**config.mk**
```make
export PLATFORM = ihp-sg13g2
export DESIGN_NAME = config_frame_writer_flat
export DESIGN_NICKNAME = d
export VERILOG_FILES = /design/src/rtl/config_frame_if.sv /design/src/rtl/config_frame_writer.sv /design/src/flat_wrapper.sv
export SDC_FILE = /design/constraint.sdc
export NUM_CORES = 1
export LEC_CHECK = 0
export ABC_CLOCK_PERIOD_IN_PS = 1500
export BUFFER_PORTS_ARGS = -buffer_cell sg13g2_buf_4
export CORE_UTILIZATION = 53
export CTS_CLUSTER_DIAMETER = 100
export DETAILED_ROUTE_END_ITERATION = 10
export PLACE_DENSITY_LB_ADDON = 0.2
export RECOVER_POWER = 100
export SYNTH_ARGS = -nofsm -noshare
export SYNTH_HDL_FRONTEND = slang
export SYNTH_SLANG_ARGS = --single-unit
export TNS_END_PERCENT = 5
```
**constraint.sdc**
```tcl
create_clock -name clk_i -period 1.5 [get_ports clk_i]
set_input_delay 0.225 -clock clk_i [delete_from_list [all_inputs] [get_ports clk_i]]
set_output_delay 0.225 -clock clk_i [all_outputs]
set_load 0.1 [all_outputs]
```
**src/rtl/config_frame_if.sv**
```systemverilog
// Word-stream input and frame-write output bundle between the USB word assembler,
// the frame writer and the fabric configuration chain.
interface config_frame_if #(
    parameter int unsigned NUM_COLUMNS = 16
);
    logic                   word_write_strobe_i;
    logic [31:0]            write_data_i;
    logic [31:0]            frame_data_o;
    logic [NUM_COLUMNS-1:0] frame_strobe_o;

    modport master (
        output word_write_strobe_i,
        output write_data_i,
        input  frame_data_o,
        input  frame_strobe_o
    );

    modport slave (
        input  word_write_strobe_i,
        input  write_data_i,
        output frame_data_o,
        output frame_strobe_o
    );
endinterface

```
**src/rtl/config_frame_writer.sv**
```systemverilog
// Parses header words from the bridge word stream and routes the following data
// words onto the frame bus with a one-hot, one-cycle column strobe.
module config_frame_writer #(
    parameter int unsigned NUM_COLUMNS = 16,
    parameter logic [3:0]  HDR_MARKER  = 4'hA
) (
    input  logic          clk_i,
    input  logic          reset_n_i,
    input  logic          enable_i,
    input  logic          clear_error_i,
    config_frame_if.slave bus,
    output logic          busy_o,
    output logic          error_o,
    output logic [15:0]   frames_written_o
);
    localparam int unsigned COL_W = 9;

    typedef enum logic {
        S_IDLE,
        S_DATA
    } state_t;

    state_t                 r_state;
    state_t                 w_state_nxt;
    logic [7:0]             r_col;
    logic [7:0]             w_col_nxt;
    logic [7:0]             r_remaining;
    logic [7:0]             w_rem_nxt;
    logic [31:0]            r_frame_data;
    logic [NUM_COLUMNS-1:0] r_frame_strobe;
    logic                   r_busy;
    logic                   r_error;
    logic [15:0]            r_frames_written;

    logic       w_accept;
    logic [7:0] w_hdr_count;
    logic [7:0] w_hdr_col;
    logic       w_hdr_ok;
    logic       w_col_in_range;
    logic       w_write;
    logic       w_err_set;

    assign w_accept       = bus.word_write_strobe_i && enable_i;
    assign w_hdr_count    = bus.write_data_i[15:8];
    assign w_hdr_col      = bus.write_data_i[7:0];
    assign w_hdr_ok       = (bus.write_data_i[31:28] == HDR_MARKER) &&
                            (w_hdr_count != 8'd0) &&
                            (COL_W'(w_hdr_col) < COL_W'(NUM_COLUMNS));
    assign w_col_in_range = COL_W'(r_col) < COL_W'(NUM_COLUMNS);

    // State register
    always_ff @(posedge clk_i or negedge reset_n_i) begin
        if (!reset_n_i) begin
            r_state     <= S_IDLE;
            r_col       <= 8'd0;
            r_remaining <= 8'd0;
        end else begin
            r_state     <= w_state_nxt;
            r_col       <= w_col_nxt;
            r_remaining <= w_rem_nxt;
        end
    end

    // Header parsing, data routing and error detection
    always_comb begin
        w_state_nxt = r_state;
        w_col_nxt   = r_col;
        w_rem_nxt   = r_remaining;
        w_write     = 1'b0;
        w_err_set   = 1'b0;
        case (r_state)
            S_IDLE: begin
                if (w_accept) begin
                    if (w_hdr_ok) begin
                        w_state_nxt = S_DATA;
                        w_col_nxt   = w_hdr_col;
                        w_rem_nxt   = w_hdr_count;
                    end else begin
                        w_err_set = 1'b1;
                    end
                end
            end
            S_DATA: begin
                if (!enable_i) begin
                    // Disabling mid-transfer abandons the remaining words
                    w_state_nxt = S_IDLE;
                    w_err_set   = 1'b1;
                end else if (w_accept) begin
                    w_write   = w_col_in_range;
                    w_err_set = !w_col_in_range;
                    w_col_nxt = (r_col == 8'hFF) ? r_col : r_col + 8'd1;
                    w_rem_nxt = r_remaining - 8'd1;
                    if (r_remaining == 8'd1) begin
                        w_state_nxt = S_IDLE;
                    end
                end
            end
            default: w_state_nxt = S_IDLE;
        endcase
    end

    // Registered frame outputs, status and counter
    always_ff @(posedge clk_i or negedge reset_n_i) begin
        if (!reset_n_i) begin
            r_frame_data     <= 32'd0;
            r_frame_strobe   <= '0;
            r_busy           <= 1'b0;
            r_error          <= 1'b0;
            r_frames_written <= 16'd0;
        end else begin
            r_busy         <= (w_state_nxt == S_DATA);
            r_frame_strobe <= w_write ? (NUM_COLUMNS'(1) << r_col) : '0;
            if (w_write) begin
                r_frame_data     <= bus.write_data_i;
                r_frames_written <= r_frames_written + 16'd1;
            end
            if (w_err_set) begin
                r_error <= 1'b1;
            end else if (clear_error_i) begin
                r_error <= 1'b0;
            end
        end
    end

    assign bus.frame_data_o   = r_frame_data;
    assign bus.frame_strobe_o = r_frame_strobe;
    assign busy_o             = r_busy;
    assign error_o            = r_error;
    assign frames_written_o   = r_frames_written;
endmodule

```
**src/flat_wrapper.sv**
```systemverilog
// flat-port wrapper written by rule: the top's interface ports become plain ports
module config_frame_writer_flat 
#(
    parameter int unsigned NUM_COLUMNS = 16,
    parameter logic [3:0]  HDR_MARKER  = 4'hA
)
  (clk_i, reset_n_i, enable_i, clear_error_i, busy_o, error_o, frames_written_o, bus_word_write_strobe_i, bus_write_data_i, bus_frame_data_o, bus_frame_strobe_o);
  config_frame_if #(.NUM_COLUMNS(NUM_COLUMNS)) bus_i ();
  input  logic clk_i;
  input  logic reset_n_i;
  input  logic enable_i;
  input  logic clear_error_i;
  output logic busy_o;
  output logic error_o;
  output logic [15:0] frames_written_o;
  input wire logic [$bits(bus_i.word_write_strobe_i)-1:0] bus_word_write_strobe_i;
  input wire logic [$bits(bus_i.write_data_i)-1:0] bus_write_data_i;
  output wire logic [$bits(bus_i.frame_data_o)-1:0] bus_frame_data_o;
  output wire logic [$bits(bus_i.frame_strobe_o)-1:0] bus_frame_strobe_o;
  assign bus_i.word_write_strobe_i = bus_word_write_strobe_i;
  assign bus_i.write_data_i = bus_write_data_i;
  assign bus_frame_data_o = bus_i.frame_data_o;
  assign bus_frame_strobe_o = bus_i.frame_strobe_o;
  config_frame_writer #(.NUM_COLUMNS(NUM_COLUMNS), .HDR_MARKER(HDR_MARKER)) u_core (.clk_i(clk_i), .reset_n_i(reset_n_i), .enable_i(enable_i), .clear_error_i(clear_error_i), .bus(bus_i), .busy_o(busy_o), .error_o(error_o), .frames_written_o(frames_written_o));
endmodule
```
**ihp-sg13g2_excerpts/config.mk**
```make
# From ihp-sg13g2/config.mk (excerpt)
# The design's config.mk overrides what is set with ?=.
export DONT_USE_CELLS += \
sg13g2_lgcp_1 \
sg13g2_sighold \
sg13g2_slgcp_1 \
sg13g2_dfrbp_2
export MIN_ROUTING_LAYER    ?= Metal2
export MAX_ROUTING_LAYER    ?= Metal5
```
**ihp-sg13g2_excerpts/tech.lef**
```lef
# From ihp-sg13g2/lef/sg13g2_tech.lef (excerpt)
LAYER Metal1
  TYPE ROUTING ;
  DIRECTION HORIZONTAL ;
  PITCH 0.42 ;
  WIDTH 0.16 ;
END Metal1
LAYER Metal2
  TYPE ROUTING ;
  DIRECTION VERTICAL ;
  PITCH 0.48 ;
  WIDTH 0.20 ;
END Metal2
LAYER Metal3
  TYPE ROUTING ;
  DIRECTION HORIZONTAL ;
  PITCH 0.42 ;
  WIDTH 0.20 ;
END Metal3
LAYER Metal4
  TYPE ROUTING ;
  DIRECTION VERTICAL ;
  PITCH 0.48 ;
  WIDTH 0.20 ;
END Metal4
LAYER Metal5
  TYPE ROUTING ;
  DIRECTION HORIZONTAL ;
  PITCH 0.42 ;
  WIDTH 0.20 ;
END Metal5
# From ihp-sg13g2/lef/sg13g2_stdcell.lef (excerpt)
SITE CoreSite
  CLASS CORE ;
  SIZE 0.48 BY 3.78 ;
END CoreSite
```
**ihp-sg13g2_excerpts/setRC.tcl**
```tcl
# From ihp-sg13g2/setRC.tcl (excerpt)
# Resistance in kohm and capacitance in pF, per um of wire. Final timing uses extracted values instead.
set_layer_rc -layer Metal2 -resistance 2.53519E-03 -capacitance 1.69121E-04
set_layer_rc -layer Metal3 -resistance 1.54329E-03 -capacitance 1.82832E-04
set_layer_rc -layer Metal4 -resistance 6.31424E-04 -capacitance 1.66454E-04
set_layer_rc -layer Metal5 -resistance 6.84051E-04 -capacitance 8.57431E-05
set_wire_rc -signal -resistance 2.07259E-03 -capacitance 1.73072E-04
set_wire_rc -clock -resistance 2.48603E-03 -capacitance 1.44812E-04
```
**ihp-sg13g2_excerpts/cells.lib**
```liberty
/* Parts of the Liberty data used for synthesis and timing (excerpt, values as in the source).
   Cells: for some kinds of gate, the type with the most instances after synthesis of the first run.
   Some cells of the worst setup path after layout of the first run are included. Some of that
   path's arcs have their delay table, with only the index points near the path's slews and loads.
   Of an arc's conditions, only those that set its delay on the path are kept. Everything else is
   left out. */
/* ihp-sg13g2/lib/sg13g2_stdcell_typ_1p20V_25C.lib */
library (sg13g2_stdcell_typ_1p20V_25C) {
  delay_model : table_lookup;
  capacitive_load_unit (1,pf);
  leakage_power_unit : "1pW";
  time_unit : "1ns";
  voltage_unit : "1V";
  input_threshold_pct_fall : 50;
  input_threshold_pct_rise : 50;
  nom_temperature : 25;
  nom_voltage : 1.2;
  output_threshold_pct_fall : 50;
  output_threshold_pct_rise : 50;
  slew_lower_threshold_pct_fall : 20;
  slew_lower_threshold_pct_rise : 20;
  slew_upper_threshold_pct_fall : 80;
  slew_upper_threshold_pct_rise : 80;
  operating_conditions (sg13g2_stdcell_typ_1p20V_25C) {
    process : 1;
    temperature : 25;
    voltage : 1.2;
  }
  lu_table_template (TIMING_DELAY_7x7ds1) {
    variable_1 : input_net_transition;
    variable_2 : total_output_net_capacitance;
  }
  cell (sg13g2_and4_1) {
    area : 14.5152;
    pin (X) {
      direction : "output";
      function : "(A*B*C*D)";
      timing () {
        related_pin : "D";
        timing_sense : positive_unate;
        timing_type : combinational;
        cell_rise (TIMING_DELAY_7x7ds1) {
          index_1 ("0.0186, 0.0966, 0.174, 0.3294");
          index_2 ("0.0234, 0.039");
          values ( \
            "0.222515, 0.268042", \
            "0.250848, 0.296248", \
            "0.272422, 0.317811", \
            "0.306693, 0.352879" \
          );
        }
      }
    }
    pin (A) {
      direction : "input";
      capacitance : 0.00236977;
    }
    pin (B) {
      direction : "input";
      capacitance : 0.00249579;
    }
    pin (C) {
      direction : "input";
      capacitance : 0.00249119;
    }
    pin (D) {
      direction : "input";
      capacitance : 0.00249915;
    }
  }
  cell (sg13g2_dfrbpq_1) {
    area : 48.9888;
    cell_leakage_power : 510.516;
    pin (Q) {
      direction : "output";
      function : "IQ";
      timing () {
        related_pin : "CLK";
        timing_sense : non_unate;
        timing_type : rising_edge;
        cell_fall (TIMING_DELAY_7x7ds1) {
          index_1 ("0.0186, 0.0966, 0.174");
          index_2 ("0.001, 0.0234, 0.039");
          values ( \
            "0.154285, 0.209118, 0.243731", \
            "0.191894, 0.246853, 0.281603", \
            "0.217177, 0.272107, 0.306819" \
          );
        }
      }
    }
    pin (CLK) {
      direction : "input";
      capacitance : 0.00276968;
    }
    pin (D) {
      direction : "input";
      capacitance : 0.00141962;
    }
    pin (RESET_B) {
      direction : "input";
      capacitance : 0.00508666;
    }
    ff (IQ,IQN) {
      clear : "RESET_B'";
      clocked_on : "CLK";
      next_state : "D";
    }
  }
  cell (sg13g2_mux2_1) {
    area : 18.144;
    cell_leakage_power : 246.339;
    pin (X) {
      direction : "output";
      function : "(!S*A0)+(S*A1)";
    }
    pin (A0) {
      direction : "input";
      capacitance : 0.00278055;
    }
    pin (A1) {
      direction : "input";
      capacitance : 0.00288461;
    }
    pin (S) {
      direction : "input";
      capacitance : 0.00505031;
    }
  }
  cell (sg13g2_nand4_1) {
    area : 10.8864;
    pin (Y) {
      direction : "output";
      function : "!(A*B*C*D)";
      timing () {
        related_pin : "D";
        timing_sense : negative_unate;
        timing_type : combinational;
        cell_fall (TIMING_DELAY_7x7ds1) {
          index_1 ("0.0966, 0.174");
          index_2 ("0.001, 0.0234, 0.039");
          values ( \
            "0.108794, 0.289985, 0.412895", \
            "0.1265, 0.313436, 0.436884" \
          );
        }
      }
    }
    pin (A) {
      direction : "input";
      capacitance : 0.00287103;
    }
    pin (B) {
      direction : "input";
      capacitance : 0.00301034;
    }
    pin (C) {
      direction : "input";
      capacitance : 0.00302907;
    }
    pin (D) {
      direction : "input";
      capacitance : 0.00299934;
    }
  }
  cell (sg13g2_nor2_1) {
    area : 7.2576;
    cell_leakage_power : 82.9235;
    pin (Y) {
      direction : "output";
      function : "!(A+B)";
    }
    pin (A) {
      direction : "input";
      capacitance : 0.00304068;
    }
    pin (B) {
      direction : "input";
      capacitance : 0.00291906;
    }
  }
  cell (sg13g2_or4_1) {
    area : 14.5152;
    pin (X) {
      direction : "output";
      function : "(A+B+C+D)";
      timing () {
        related_pin : "A";
        timing_sense : positive_unate;
        timing_type : combinational;
        cell_fall (TIMING_DELAY_7x7ds1) {
          index_1 ("0.0186, 0.0966, 0.174");
          index_2 ("0.001, 0.0234, 0.039");
          values ( \
            "0.186325, 0.273292, 0.314355", \
            "0.21251, 0.299456, 0.341238", \
            "0.231399, 0.318971, 0.360401" \
          );
        }
      }
    }
    pin (A) {
      direction : "input";
      capacitance : 0.00258785;
    }
    pin (B) {
      direction : "input";
      capacitance : 0.00249715;
    }
    pin (C) {
      direction : "input";
      capacitance : 0.00246439;
    }
    pin (D) {
      direction : "input";
      capacitance : 0.00238229;
    }
  }
  cell (sg13g2_xnor2_1) {
    area : 14.5152;
    pin (Y) {
      direction : "output";
      function : "!(A^B)";
      timing () {
        related_pin : "B";
        timing_sense : positive_unate;
        timing_type : combinational;
        when : "A";
        cell_fall (TIMING_DELAY_7x7ds1) {
          index_1 ("0.0186, 0.0966, 0.174");
          index_2 ("0.001, 0.0234, 0.039");
          values ( \
            "0.0719399, 0.16319, 0.226812", \
            "0.103958, 0.197621, 0.261463", \
            "0.124748, 0.219568, 0.283388" \
          );
        }
      }
    }
    pin (A) {
      direction : "input";
      capacitance : 0.00562179;
    }
    pin (B) {
      direction : "input";
      capacitance : 0.00508831;
    }
  }
}
```
# Cells and area after synthesis of the first run, for the excerpt's cell types
[synth_cells_by_type] lib_cell="dfrbpq_1" count=82 area_um2=4017.1
[synth_cells_by_type] lib_cell="mux2_1" count=33 area_um2=598.8
[synth_cells_by_type] lib_cell="nor2_1" count=26 area_um2=188.7
[synth_cells_by_type] lib_cell="xnor2_1" count=14 area_um2=203.2
[synth_cells_by_type] lib_cell="nand4_1" count=7 area_um2=76.2
[synth_cells_by_type] lib_cell="and4_1" count=6 area_um2=87.1
[synth_cells_by_type] lib_cell="or4_1" count=1 area_um2=14.5
[synth_cells_by_type] lib_cell="other types (20)" count=155 area_um2=1425.9
[synth_cells_by_type] lib_cell="total" count=324 area_um2=6611.4

# Worst setup path after layout of the first run, arc by arc
# With extracted wires. A load is pins plus wire; the timer also models wire resistance, so a delay can differ from the table's value at that load.
[layout_path_start] path_type="reg-to-reg" launch_clk_at_ns=0.3288
[layout_path_arcs] lib_cell="dfrbpq_1" arc="CLK->Q" edge_in_out="rise->fall" input_wire_delay_ns=0.0000 input_transition_ns=0.0335 fanout=6 load_pF=0.0214 arc_delay_ns=0.2112
[layout_path_arcs] lib_cell="or4_1" arc="A->X" edge_in_out="fall->fall" input_wire_delay_ns=0.0002 input_transition_ns=0.0731 fanout=4 load_pF=0.0188 arc_delay_ns=0.2736
[layout_path_arcs] lib_cell="nor3_2" arc="A->Y" edge_in_out="fall->rise" input_wire_delay_ns=0.0002 input_transition_ns=0.0955 fanout=2 load_pF=0.0126 arc_delay_ns=0.1471
[layout_path_arcs] lib_cell="and4_1" arc="D->X" edge_in_out="rise->rise" input_wire_delay_ns=0.0002 input_transition_ns=0.1240 fanout=7 load_pF=0.0334 arc_delay_ns=0.2872
[layout_path_arcs] lib_cell="nand4_1" arc="D->Y" edge_in_out="rise->fall" input_wire_delay_ns=0.0006 input_transition_ns=0.1514 fanout=1 load_pF=0.0083 arc_delay_ns=0.1816
[layout_path_arcs] lib_cell="xnor2_1" arc="B->Y" edge_in_out="fall->fall" input_wire_delay_ns=0.0001 input_transition_ns=0.1326 fanout=1 load_pF=0.0059 arc_delay_ns=0.1344
[layout_capture] arrival_time_ns=1.5652 required_ns=1.7058 setup_slack_ns=0.1405

==> flow_metrics.env, run 1 <==
export IMPL_preCtsSetupSlack_ns=0.1392
export IMPL_ys_top_cells_by_area="sg13g2_dfrbpq_1 (61%), sg13g2_mux2_1 (9.1%), sg13g2_xnor2_1 (3.1%)"
export IMPL_synth_fp_nets=361
export IMPL_hold_path_depth=3
export IMPL_timing_hold_violations_final=0
export IMPL_worstHoldEndpoint="u_core.r_col[3]$_DFFE_PN0P_"
export IMPL_max_slew_margin_rel_pct=82.25
export IMPL_fp_dieH_um=146.7
export IMPL_placement_rows=29
export IMPL_drive_above_1_share_pct=11.51
export IMPL_crit_type="register to register"
export IMPL_cts_made_buffers=17
export IMPL_h_tree_depth=4
export IMPL_syn_avg_cell_area_um2=20.41
export IMPL_cp_data_arrival_time_ns=1.57
export IMPL_synthCells=324
export IMPL_synthSimpleGateAreaFrac_pct=15.73
export IMPL_run_status="finished with violations"
export IMPL_ys_ff_latch=82
export IMPL_grtUsageTotal_pct=8.274
export IMPL_cts_hold_buffers=0
export IMPL_cts_root_to_sink_buffers=2
export IMPL_timing_final_crit_share_pct=90.63
export IMPL_reg2reg_from="u_core.r_col[5]$_DFFE_PN0P_"
export IMPL_worst_endpoint_required_ns=1.71
export IMPL_final_cell_mix="sg13g2_buf_1 (102), sg13g2_dfrbpq_1 (81), sg13g2_buf_4 (34), sg13g2_mux2_1 (33)"
export IMPL_power_mw=4.531
export IMPL_grt_pass1_wl_mm=20.28
export IMPL_timing_final_max_slew_violations=0
export IMPL_design_final_nets=503
export IMPL_maxCapViolations=0
export IMPL_maximum_number_of_pins_on_one_net_before_global_route_repair=17
export IMPL_post_route_non_filler_standard_cell_count=478
export IMPL_tns_ns=0
export IMPL_post_dp_hpwl_mm=10.10
export IMPL_nFillCells=598
export IMPL_setup_slack_ns=0.1405
export IMPL_placedCellCount=447
export IMPL_area_delta_synth_final_pct=24.29
export IMPL_latest_clock_arrival_within_the_worst_skew_pair_ns=0.33
export IMPL_gr_total_overflow=0
export IMPL_place_gp_congestion=0.5237
export IMPL_drt_initial_drc_count=147
export IMPL_synth_xor_xnor_area_share_pct=3.513
export IMPL_antenna_found_initial=0
export IMPL_powerDensity_nw_per_um2=551.4
export IMPL_worst_setup_hold_path_clk_slew_ns=0.04
export IMPL_netlist_top_cell_by_area="sg13g2_dfrbpq_1"
export IMPL_synth_sequential_area_ratio_pct=60.76
export IMPL_dieWidth_um=146.7
export IMPL_cts_resized=0
export IMPL_synthMuxAreaShare_pct=9.056
export IMPL_route_detailed_drc=0
export IMPL_reg2regPathDepth=5
export IMPL_failing_checks="max-fanout violations"
export IMPL_crit_path_end_kind="register"
export IMPL_core_region_area_um2=12210
export IMPL_area_sequential_um2=4019
export IMPL_first_global_vias=3043
export IMPL_grt_setup_unrepaired="false"
export IMPL_dr_vias=2868
export IMPL_layout_skew_ns=0.003865
export IMPL_detail_route_vias_per_cell=6.000
export IMPL_floorplan_initialDensity_pct=54.16
export IMPL_antennaDiodeCount=0
export IMPL_synth_cell_type_count=27
export IMPL_critical_path_startpoint_type="register"
export IMPL_hold_start="bus_write_data_i[3]"
export IMPL_power_static_leakage_nw=297.5
export IMPL_tightestPinTransition_ns=0.4452
export IMPL_area_fraction_in_compound_gates_after_synthesis_pct=8.284
export IMPL_hold_path_class="input pin to register"
export IMPL_drt_pass1_iterations=4
export IMPL_reg2reg_to="u_core.frames_written_o[12]$_DFFE_PN0P_"
export IMPL_max_vdd_ir_drop_uv=9109
export IMPL_max_freq_ghz=0.7356
export IMPL_cts_tree="built"
export IMPL_synth_comb_area_leader="simple AND/OR/NAND/NOR gates"
export IMPL_post_route_min_period_ns=1.359
export IMPL_timing_critical_path_fanout_max=7
export IMPL_report_final_setup_viol=0
export IMPL_finalHoldWorstSlack_ns=0.08690
export IMPL_root_buffer="sg13g2_buf_4"
export IMPL_post_drt_wl_per_cell_um=26.35
export IMPL_floorplan_tapcells=0
export IMPL_number_of_max_fanout_violations_in_the_final_report=1
export IMPL_synth_area_um2=6612
export IMPL_post_cts_setup_inserts=0
export IMPL_synth_top_area_share_pct=60.76
export IMPL_io_buffers=102
export IMPL_rrSetupSlack_ns=0.14
export IMPL_number_of_sinks_driven_by_the_clock_tree=82
export IMPL_postRouteWirelength_mm=12.59
export IMPL_multi_input_comb_area_um2=2419
export IMPL_drtAntennaViolNets=0
export IMPL_ys_warnings_count=1
export IMPL_floorplan_die_area_um2=21520
export IMPL_mostFrequentLayoutCell="sg13g2_buf_1"
export IMPL_boundaryPins=103
[report_power, final]
group / internal (mW) / switching [mW] / total [mW]
registers: 2.96 / 0.0160 / 2.97
logic: 0.0689 / 0.0819 / 0.151
clock network: 0.831 / 0.576 / 1.41
total: 3.86 / 0.674 / 4.53
[worst max-delay path, stage by stage, from the launching register on]
cell             delay (ns)
sg13g2_dfrbpq_1        0.21
sg13g2_or4_1           0.27
sg13g2_nor3_2          0.15
sg13g2_and4_1          0.29
sg13g2_nand4_1         0.18
sg13g2_xnor2_1         0.13
[sequential cells by signal, indices dropped and copies added (netlist names)]
name and flops:
u_core.bus.frame_data_o 32, u_core.bus.frame_strobe_o 16, u_core.error_o 1, u_core.frames_written_o 16
u_core.r_col 8, u_core.r_remaining 8, u_core.r_state 1
[cell type report]
type / count / area share (%)
clock buffers: 17 / 4.769
clock inverters: 14 / 0.9274
inverters: 12 / 0.7949
multi-input cells: 215 / 29.43
flip-flops and latches: 82 / 48.91
repair buffers: 138 / 15.17
[how the worst max path moves through the flow]
stage / slack (ns) / from / depth (start not counted) / to
floorplan: 0.005 / u_core.frames_written_o[3]$_DFFE_PN0P_ / 6 / u_core.frames_written_o[12]$_DFFE_PN0P_
global placement: 0.18 / bus_write_data_i[6] / 7 / u_core.r_col[1]$_DFFE_PN0P_
detailed placement: 0.14 / bus_write_data_i[6] / 6 / u_core.r_remaining[3]$_DFFE_PN0P_
CTS: 0.15 / u_core.r_col[5]$_DFFE_PN0P_ / 5 / u_core.frames_written_o[12]$_DFFE_PN0P_
global route: 0.07 / u_core.r_col[5]$_DFFE_PN0P_ / 5 / u_core.frames_written_o[15]$_DFFE_PN0P_
finish: 0.14 / u_core.r_col[5]$_DFFE_PN0P_ / 5 / u_core.frames_written_o[12]$_DFFE_PN0P_
[synth_stat cells (all sizes together)]
cell	count
a221oi	5
or4	1
buf	15
or2	4
dfrbpq	82
nand3b	3
a22oi	7
inv	12
nor2	26
mux2	33
a21oi	12
nand3	13
a21o	10
xor2	2
and2	8
nor4	10
o21ai	18
and4	6
nor2b	3
nand2b	4
xnor2	14
nand2	21
nand4	7
and3	1
nor3	7
[layer usage]
| layer | global-route usage, % | vias to the layer above | routed length [µm] |
|---|---|---|---|
| Metal1 | - | 1502 | - |
| Metal2 | 20.76 | 1319 | 6664 |
| Metal3 | 13.22 | 47 | 5748 |
| Metal4 | 0 | 0 | 180 |
| Metal5 | 0 | - | 0 |
[cell families (layout without fill, tap and decap cells)]
| group | Yosys count | in the layout |
|---|---|---|
| multiplexers | 33 | 33 |
| flip-flops | 82 | 82 |
| XOR/XNOR | 16 | 16 |
| AND/OR/NAND/NOR | 114 | 114 |
| AO/OA/AOI/OAI | 52 | 52 |
| buffers and inverters | 27 | 181 |
[per-stage QoR]
step           area [µm²]  util [%]
2_1_floorplan        6615         -
3_3_place_gp         8265     67.70
3_5_place_dp         8265     67.70
4_1_cts              8733     71.54
5_1_grt              8217     67.32
6_report             8217     67.32
Note: power is estimated with default switching activity, not from simulation.
==> run 2, diff against run 1 <==
--- a/config.mk
+++ b/config.mk
@@ -5,7 +5,7 @@
 export SDC_FILE = /design/constraint.sdc
 export NUM_CORES = 1
 export LEC_CHECK = 0
-export ABC_CLOCK_PERIOD_IN_PS = 1500
+export ABC_CLOCK_PERIOD_IN_PS = 1270
 export BUFFER_PORTS_ARGS = -buffer_cell sg13g2_buf_4
 export CORE_UTILIZATION = 53
 export CTS_CLUSTER_DIAMETER = 100
==> constraint.sdc (replaced) <==
create_clock -name clk_i -period 1.27 [get_ports clk_i]
set_input_delay 0.1905 -clock clk_i [delete_from_list [all_inputs] [get_ports clk_i]]
set_output_delay 0.1905 -clock clk_i [all_outputs]
set_load 0.1 [all_outputs]
==> flow_metrics.env, run 2 (synthesis results as in run 1) <==
export IMPL_power_mw=5.374
export IMPL_dieWidth_um=146.7
export IMPL_critical_path_startpoint_type="register"
export IMPL_setup_slack_ns=0.07904
export IMPL_design_final_nets=520
export IMPL_maximum_number_of_pins_on_one_net_before_global_route_repair=17
export IMPL_hold_start="bus_write_data_i[30]"
export IMPL_h_tree_depth=4
export IMPL_crit_type="register to register"
export IMPL_hold_path_depth=2
export IMPL_grtUsageTotal_pct=8.599
export IMPL_max_freq_ghz=0.8397
export IMPL_io_buffers=102
export IMPL_worst_setup_hold_path_clk_slew_ns=0.04
export IMPL_startpoint="u_core.frames_written_o[3]$_DFFE_PN0P_"
export IMPL_crit_path_end_kind="register"
export IMPL_worst_endpoint_required_ns=1.49
export IMPL_cts_tree="built"
export IMPL_first_global_vias=3144
export IMPL_maxCapViolations=0
export IMPL_drtAntennaViolNets=0
export IMPL_mostFrequentLayoutCell="sg13g2_buf_1"
export IMPL_placement_rows=29
export IMPL_run_status="finished with violations"
export IMPL_route_detailed_drc=0
export IMPL_placedCellCount=461
export IMPL_failing_checks="max-fanout violations"
export IMPL_hold_path_class="input pin to register"
export IMPL_timing_final_max_slew_violations=0
export IMPL_dr_vias=2914
export IMPL_antennaDiodeCount=0
export IMPL_metal4WireLength_um=209
export IMPL_preCtsSetupSlack_ns=-0.04767
export IMPL_reg2reg_to="u_core.frames_written_o[11]$_DFFE_PN0P_"
export IMPL_floorplan_initialDensity_pct=54.16
export IMPL_nFillCells=606
export IMPL_boundaryPins=103
export IMPL_post_route_min_period_ns=1.191
export IMPL_postRouteWirelength_mm=12.86
export IMPL_gr_total_overflow=0
export IMPL_reg2reg_from="u_core.frames_written_o[3]$_DFFE_PN0P_"
export IMPL_root_buffer="sg13g2_buf_4"
export IMPL_latest_clock_arrival_within_the_worst_skew_pair_ns=0.34
export IMPL_dpl_instance_area_um2=8406
export IMPL_detail_route_vias_per_cell=5.875
export IMPL_final_std_cell_area_no_fill_um2=8422
export IMPL_drt_pass1_iterations=4
export IMPL_number_of_max_fanout_violations_in_the_final_report=1
export IMPL_tightestPinTransition_ns=0.4425
export IMPL_number_of_sinks_driven_by_the_clock_tree=82
export IMPL_area_delta_synth_final_pct=27.39
export IMPL_post_route_non_filler_standard_cell_count=496
export IMPL_timing_critical_path_fanout_max=6
export IMPL_drive_above_1_share_pct=13.91
export IMPL_worstHoldEndpoint="u_core.bus.frame_data_o[30]$_DFFE_PN0P_"
export IMPL_timing_hold_violations_final=0
export IMPL_finalHoldWorstSlack_ns=0.04674
export IMPL_max_vdd_ir_drop_uv=6351
export IMPL_report_final_setup_viol=0
export IMPL_post_dp_hpwl_mm=10.19
export IMPL_power_static_leakage_nw=282.9
export IMPL_grt_pass1_wl_mm=20.75
export IMPL_cts_root_to_sink_buffers=2
export IMPL_place_gp_congestion=0.5183
export IMPL_tns_ns=0
export IMPL_floorplan_tapcells=0
export IMPL_grt_setup_unrepaired="false"
export IMPL_largest_reg_flops=32
export IMPL_powerDensity_nw_per_um2=638.0
export IMPL_final_cell_mix="sg13g2_buf_1 (111), sg13g2_dfrbpq_1 (77), sg13g2_buf_4 (39), sg13g2_mux2_1 (33)"
export IMPL_floorplan_die_area_um2=21520
export IMPL_cp_data_arrival_time_ns=1.41
export IMPL_detailroute_wirelength_metal3_mm=5.805
export IMPL_drt_initial_drc_count=153
export IMPL_post_drt_wl_per_cell_um=25.92
export IMPL_max_slew_margin_rel_pct=82.35
export IMPL_layout_skew_ns=0.004205
export IMPL_core_region_area_um2=12210
export IMPL_cts_made_buffers=17
export IMPL_fp_dieH_um=146.7
export IMPL_timing_final_crit_share_pct=93.78
export IMPL_post_route_utilization_pct=69.00
export IMPL_cts_hold_buffers=0
export IMPL_rrSetupSlack_ns=0.08
export IMPL_wl_metal2_mm=6.843
export IMPL_reg2regPathDepth=6
export IMPL_antenna_found_initial=0
run 2: cell types whose count changed in the layout (fill, tap and decap cells not counted), moves of 2 or more:
cell             delta
sg13g2_buf_1        +9
sg13g2_dfrbpq_2     +4
sg13g2_buf_2        +2
sg13g2_buf_4        +5
sg13g2_dfrbpq_1     -4
run 2: final cells by class:
cell class | count | area, µm² | area share (%)
sequential | 82 | 4026 | 47.80
inverter | 12 | 65.32 | 0.7755
clock inverter | 14 | 76.20 | 0.9048
multi-input combinational | 215 | 2422 | 28.76
clock buffer | 18 | 399.2 | 4.739
timing repair buffer | 155 | 1433 | 17.02
run 2: how the worst max path moves through the flow:
stage	cells past startpoint	slack, ns	to
after floorplan	6	-0.15	u_core.frames_written_o[12]$_DFFE_PN0P_
after global placement	6	0.003	u_core.r_col[2]$_DFFE_PN0P_
after detailed placement	6	-0.05	u_core.r_remaining[3]$_DFFE_PN0P_
after CTS	5	0.02	u_core.frames_written_o[12]$_DFFE_PN0P_
after global routing	6	0.006	u_core.frames_written_o[11]$_DFFE_PN0P_
final	6	0.08	u_core.frames_written_o[11]$_DFFE_PN0P_
run 2: per-layer routing:
metal / vias to the layer above / share of wire, % / GRT usage, %
Metal5: - / 0 / 0
Metal3: 47 / 45 / 13.56
Metal4: 0 / 1.6 / 0
Metal2: 1320 / 53 / 21.81
Metal1: 1547 / - / -
run 2: power by group:
group          total, mW  switching [mW]  internal [mW]
Sequential          3.51          0.0172           3.49
Combinational      0.185          0.0997         0.0853
Clock               1.68           0.687          0.991
run 2: timing repair:
action                     in CTS  in global routing
pin swaps                       0                  4
setup endpoints to repair       1                 30
resized for setup               1                  3
setup buffers                   0                  3
run 2: critical path, stage by stage, from the launching register on:
cell,delay (ns)
sg13g2_dfrbpq_2,0.20
sg13g2_and2_1,0.14
sg13g2_and4_1,0.21
sg13g2_and4_2,0.23
sg13g2_buf_1,0.10
sg13g2_nand3_1,0.10
sg13g2_xnor2_1,0.10
==> run 3, diff against run 2 <==
--- a/config.mk
+++ b/config.mk
@@ -7,7 +7,8 @@
 export LEC_CHECK = 0
 export ABC_CLOCK_PERIOD_IN_PS = 1270
 export BUFFER_PORTS_ARGS = -buffer_cell sg13g2_buf_4
-export CORE_UTILIZATION = 53
+export CORE_MARGIN = 25
+export CORE_UTILIZATION = 30
 export CTS_CLUSTER_DIAMETER = 100
 export DETAILED_ROUTE_END_ITERATION = 10
 export PLACE_DENSITY_LB_ADDON = 0.2
==> flow_metrics.env, run 3 (synthesis results as in run 1) <==
export IMPL_run_status="finished with violations"
export IMPL_failing_checks="max-fanout violations"
export IMPL_drt_initial_drc_count=153
export IMPL_drt_pass1_iterations=4
export IMPL_timing_final_crit_share_pct=95.49
export IMPL_floorplan_tapcells=0
export IMPL_placement_rows=38
export IMPL_setup_slack_ns=0.05731
export IMPL_cts_tree="built"
export IMPL_root_buffer="sg13g2_buf_8"
export IMPL_rrSetupSlack_ns=0.06
export IMPL_max_freq_ghz=0.8246
export IMPL_power_static_leakage_nw=826.6
export IMPL_cts_made_buffers=17
export IMPL_number_of_sinks_driven_by_the_clock_tree=82
export IMPL_postRouteWirelength_mm=15.17
export IMPL_cp_data_arrival_time_ns=1.39
export IMPL_max_vdd_ir_drop_uv=9384
export IMPL_post_route_min_period_ns=1.213
export IMPL_layout_skew_ns=0.01005
export IMPL_place_gp_congestion=0.5457
export IMPL_cts_root_to_sink_buffers=2
export IMPL_detail_route_vias_per_cell=5.765
export IMPL_crit_path_end_kind="register"
export IMPL_gr_total_overflow=0
export IMPL_post_dp_hpwl_mm=12.22
export IMPL_antenna_found_initial=0
export IMPL_hold_path_class="input pin to register"
export IMPL_dpl_instance_area_um2=8535
export IMPL_grt_pass1_wl_mm=23.25
export IMPL_number_of_max_fanout_violations_in_the_final_report=1
export IMPL_core_region_area_um2=21240
export IMPL_maximum_number_of_pins_on_one_net_before_global_route_repair=17
export IMPL_first_global_vias=3383
export IMPL_report_final_setup_viol=0
export IMPL_fp_dieH_um=198.5
export IMPL_latest_clock_arrival_within_the_worst_skew_pair_ns=0.30
export IMPL_timing_hold_violations_final=0
export IMPL_critical_path_startpoint_type="register"
export IMPL_antennaDiodeCount=0
export IMPL_design_final_nets=536
export IMPL_maxCapViolations=0
export IMPL_reg2reg_from="u_core.r_col[5]$_DFFE_PN0P_"
export IMPL_post_drt_wl_per_cell_um=29.69
export IMPL_dr_vias=2946
export IMPL_max_slew_margin_rel_pct=81.79
export IMPL_boundaryPins=103
export IMPL_worstHoldEndpoint="u_core.bus.frame_data_o[17]$_DFFE_PN0P_"
export IMPL_floorplan_initialDensity_pct=31.13
export IMPL_preCtsSetupSlack_ns=-0.06397
export IMPL_floorplan_die_area_um2=39380
export IMPL_timing_critical_path_fanout_max=8
export IMPL_finalHoldWorstSlack_ns=0.08753
export IMPL_hold_path_depth=2
export IMPL_reg2regPathDepth=7
export IMPL_h_tree_depth=4
export IMPL_final_std_cell_area_no_fill_um2=8905
export IMPL_dieWidth_um=198.5
export IMPL_worst_setup_hold_path_clk_slew_ns=0.03
export IMPL_route_detailed_drc=0
export IMPL_io_buffers=102
export IMPL_drive_above_1_share_pct=13.50
export IMPL_grt_setup_unrepaired="true"
export IMPL_hold_start="bus_write_data_i[17]"
export IMPL_worst_endpoint_required_ns=1.45
export IMPL_mostFrequentLayoutCell="sg13g2_buf_1"
export IMPL_largest_reg_flops=32
export IMPL_reg2reg_to="u_core.bus.frame_data_o[23]$_DFFE_PN0P_"
export IMPL_area_delta_synth_final_pct=34.69
export IMPL_crit_type="register to register"
export IMPL_timing_final_max_slew_violations=0
export IMPL_grtUsageTotal_pct=5.341
export IMPL_final_cell_mix="sg13g2_buf_1 (125), sg13g2_dfrbpq_1 (77), sg13g2_buf_4 (41), sg13g2_mux2_1 (33)"
export IMPL_tightestPinTransition_ns=0.4566
export IMPL_powerDensity_nw_per_um2=730.3
export IMPL_drtAntennaViolNets=0
export IMPL_power_mw=6.503
## run 3: changes by cell type in the layout (fill, tap and decap cells not counted)
cell           previous run  this run
sg13g2_or2_2              1         0
sg13g2_buf_1            111       125
sg13g2_buf_4             39        41
sg13g2_buf_16             0        16
sg13g2_buf_8             17         2
sg13g2_or2_1              3         4
sg13g2_buf_2              5         3
## run 3: critical path, cell delays in order (launching register included)
cell             delay (ns)
sg13g2_dfrbpq_1        0.17
sg13g2_or4_1           0.25
sg13g2_buf_1           0.09
sg13g2_buf_1           0.08
sg13g2_nor2_1          0.11
sg13g2_buf_8           0.11
sg13g2_buf_4           0.12
sg13g2_mux2_1          0.17
## run 3: per-stage QoR
stage	TNS [ns]	cells	utilization, %
global placement	-0.2769	478	40.19
finish	0	511	41.93
detailed placement	-0.5853	478	40.19
floorplan	-1.336	324	-
global route	-0.05784	511	41.93
CTS	0	509	44.09
## run 3: area by class of cell
type	count	area [µm²]
clock inverter	14	76.20
multi-input combinational	215	2420
inverter	12	65.32
fill	1290	12330
timing repair buffer	171	1568
clock buffer	17	749.3
sequential	82	4026
## run 3: layer usage
layer | wire length [µm] | share of wire [%] | global-route usage, % | vias to the layer above
Metal3 | 7582 | 50 | 9.540 | 29
Metal4 | 136 | 0.90 | 0 | 0
Metal1 | - | - | - | 1578
Metal2 | 7452 | 49 | 12.05 | 1339
Metal5 | 0 | 0 | 0 | -
## run 3: where the power goes
| part | switching, mW | internal (mW) |
|---|---|---|
| clock network | 0.877 | 1.92 |
| registers | 0.0141 | 3.50 |
| logic | 0.106 | 0.0910 |
| total | 0.997 | 5.51 |
## run 3: worst max-delay path by stage
stage	startpoint	endpoint	slack (ns)	cells after the start
final	u_core.r_col[5]$_DFFE_PN0P_	u_core.bus.frame_data_o[23]$_DFFE_PN0P_	0.06	7
after global routing	u_core.r_col[5]$_DFFE_PN0P_	u_core.frames_written_o[15]$_DFFE_PN0P_	-0.03	5
after CTS	u_core.r_col[5]$_DFFE_PN0P_	u_core.frames_written_o[15]$_DFFE_PN0P_	0.003	5
after detailed placement	bus_write_data_i[6]	u_core.r_col[2]$_DFFE_PN0P_	-0.06	6
after global placement	bus_write_data_i[10]	u_core.r_col[2]$_DFFE_PN0P_	-0.05	7
after floorplan	u_core.r_state$_DFF_PN0_	u_core.frames_written_o[12]$_DFFE_PN0P_	-0.15	6
## run 3: what timing repair did
action                     4_1_cts  5_1_grt
setup endpoints to repair        2        3
hold buffers                     0        0
pin swaps                        1        7
setup buffers                    0        2
resized for setup                1        1
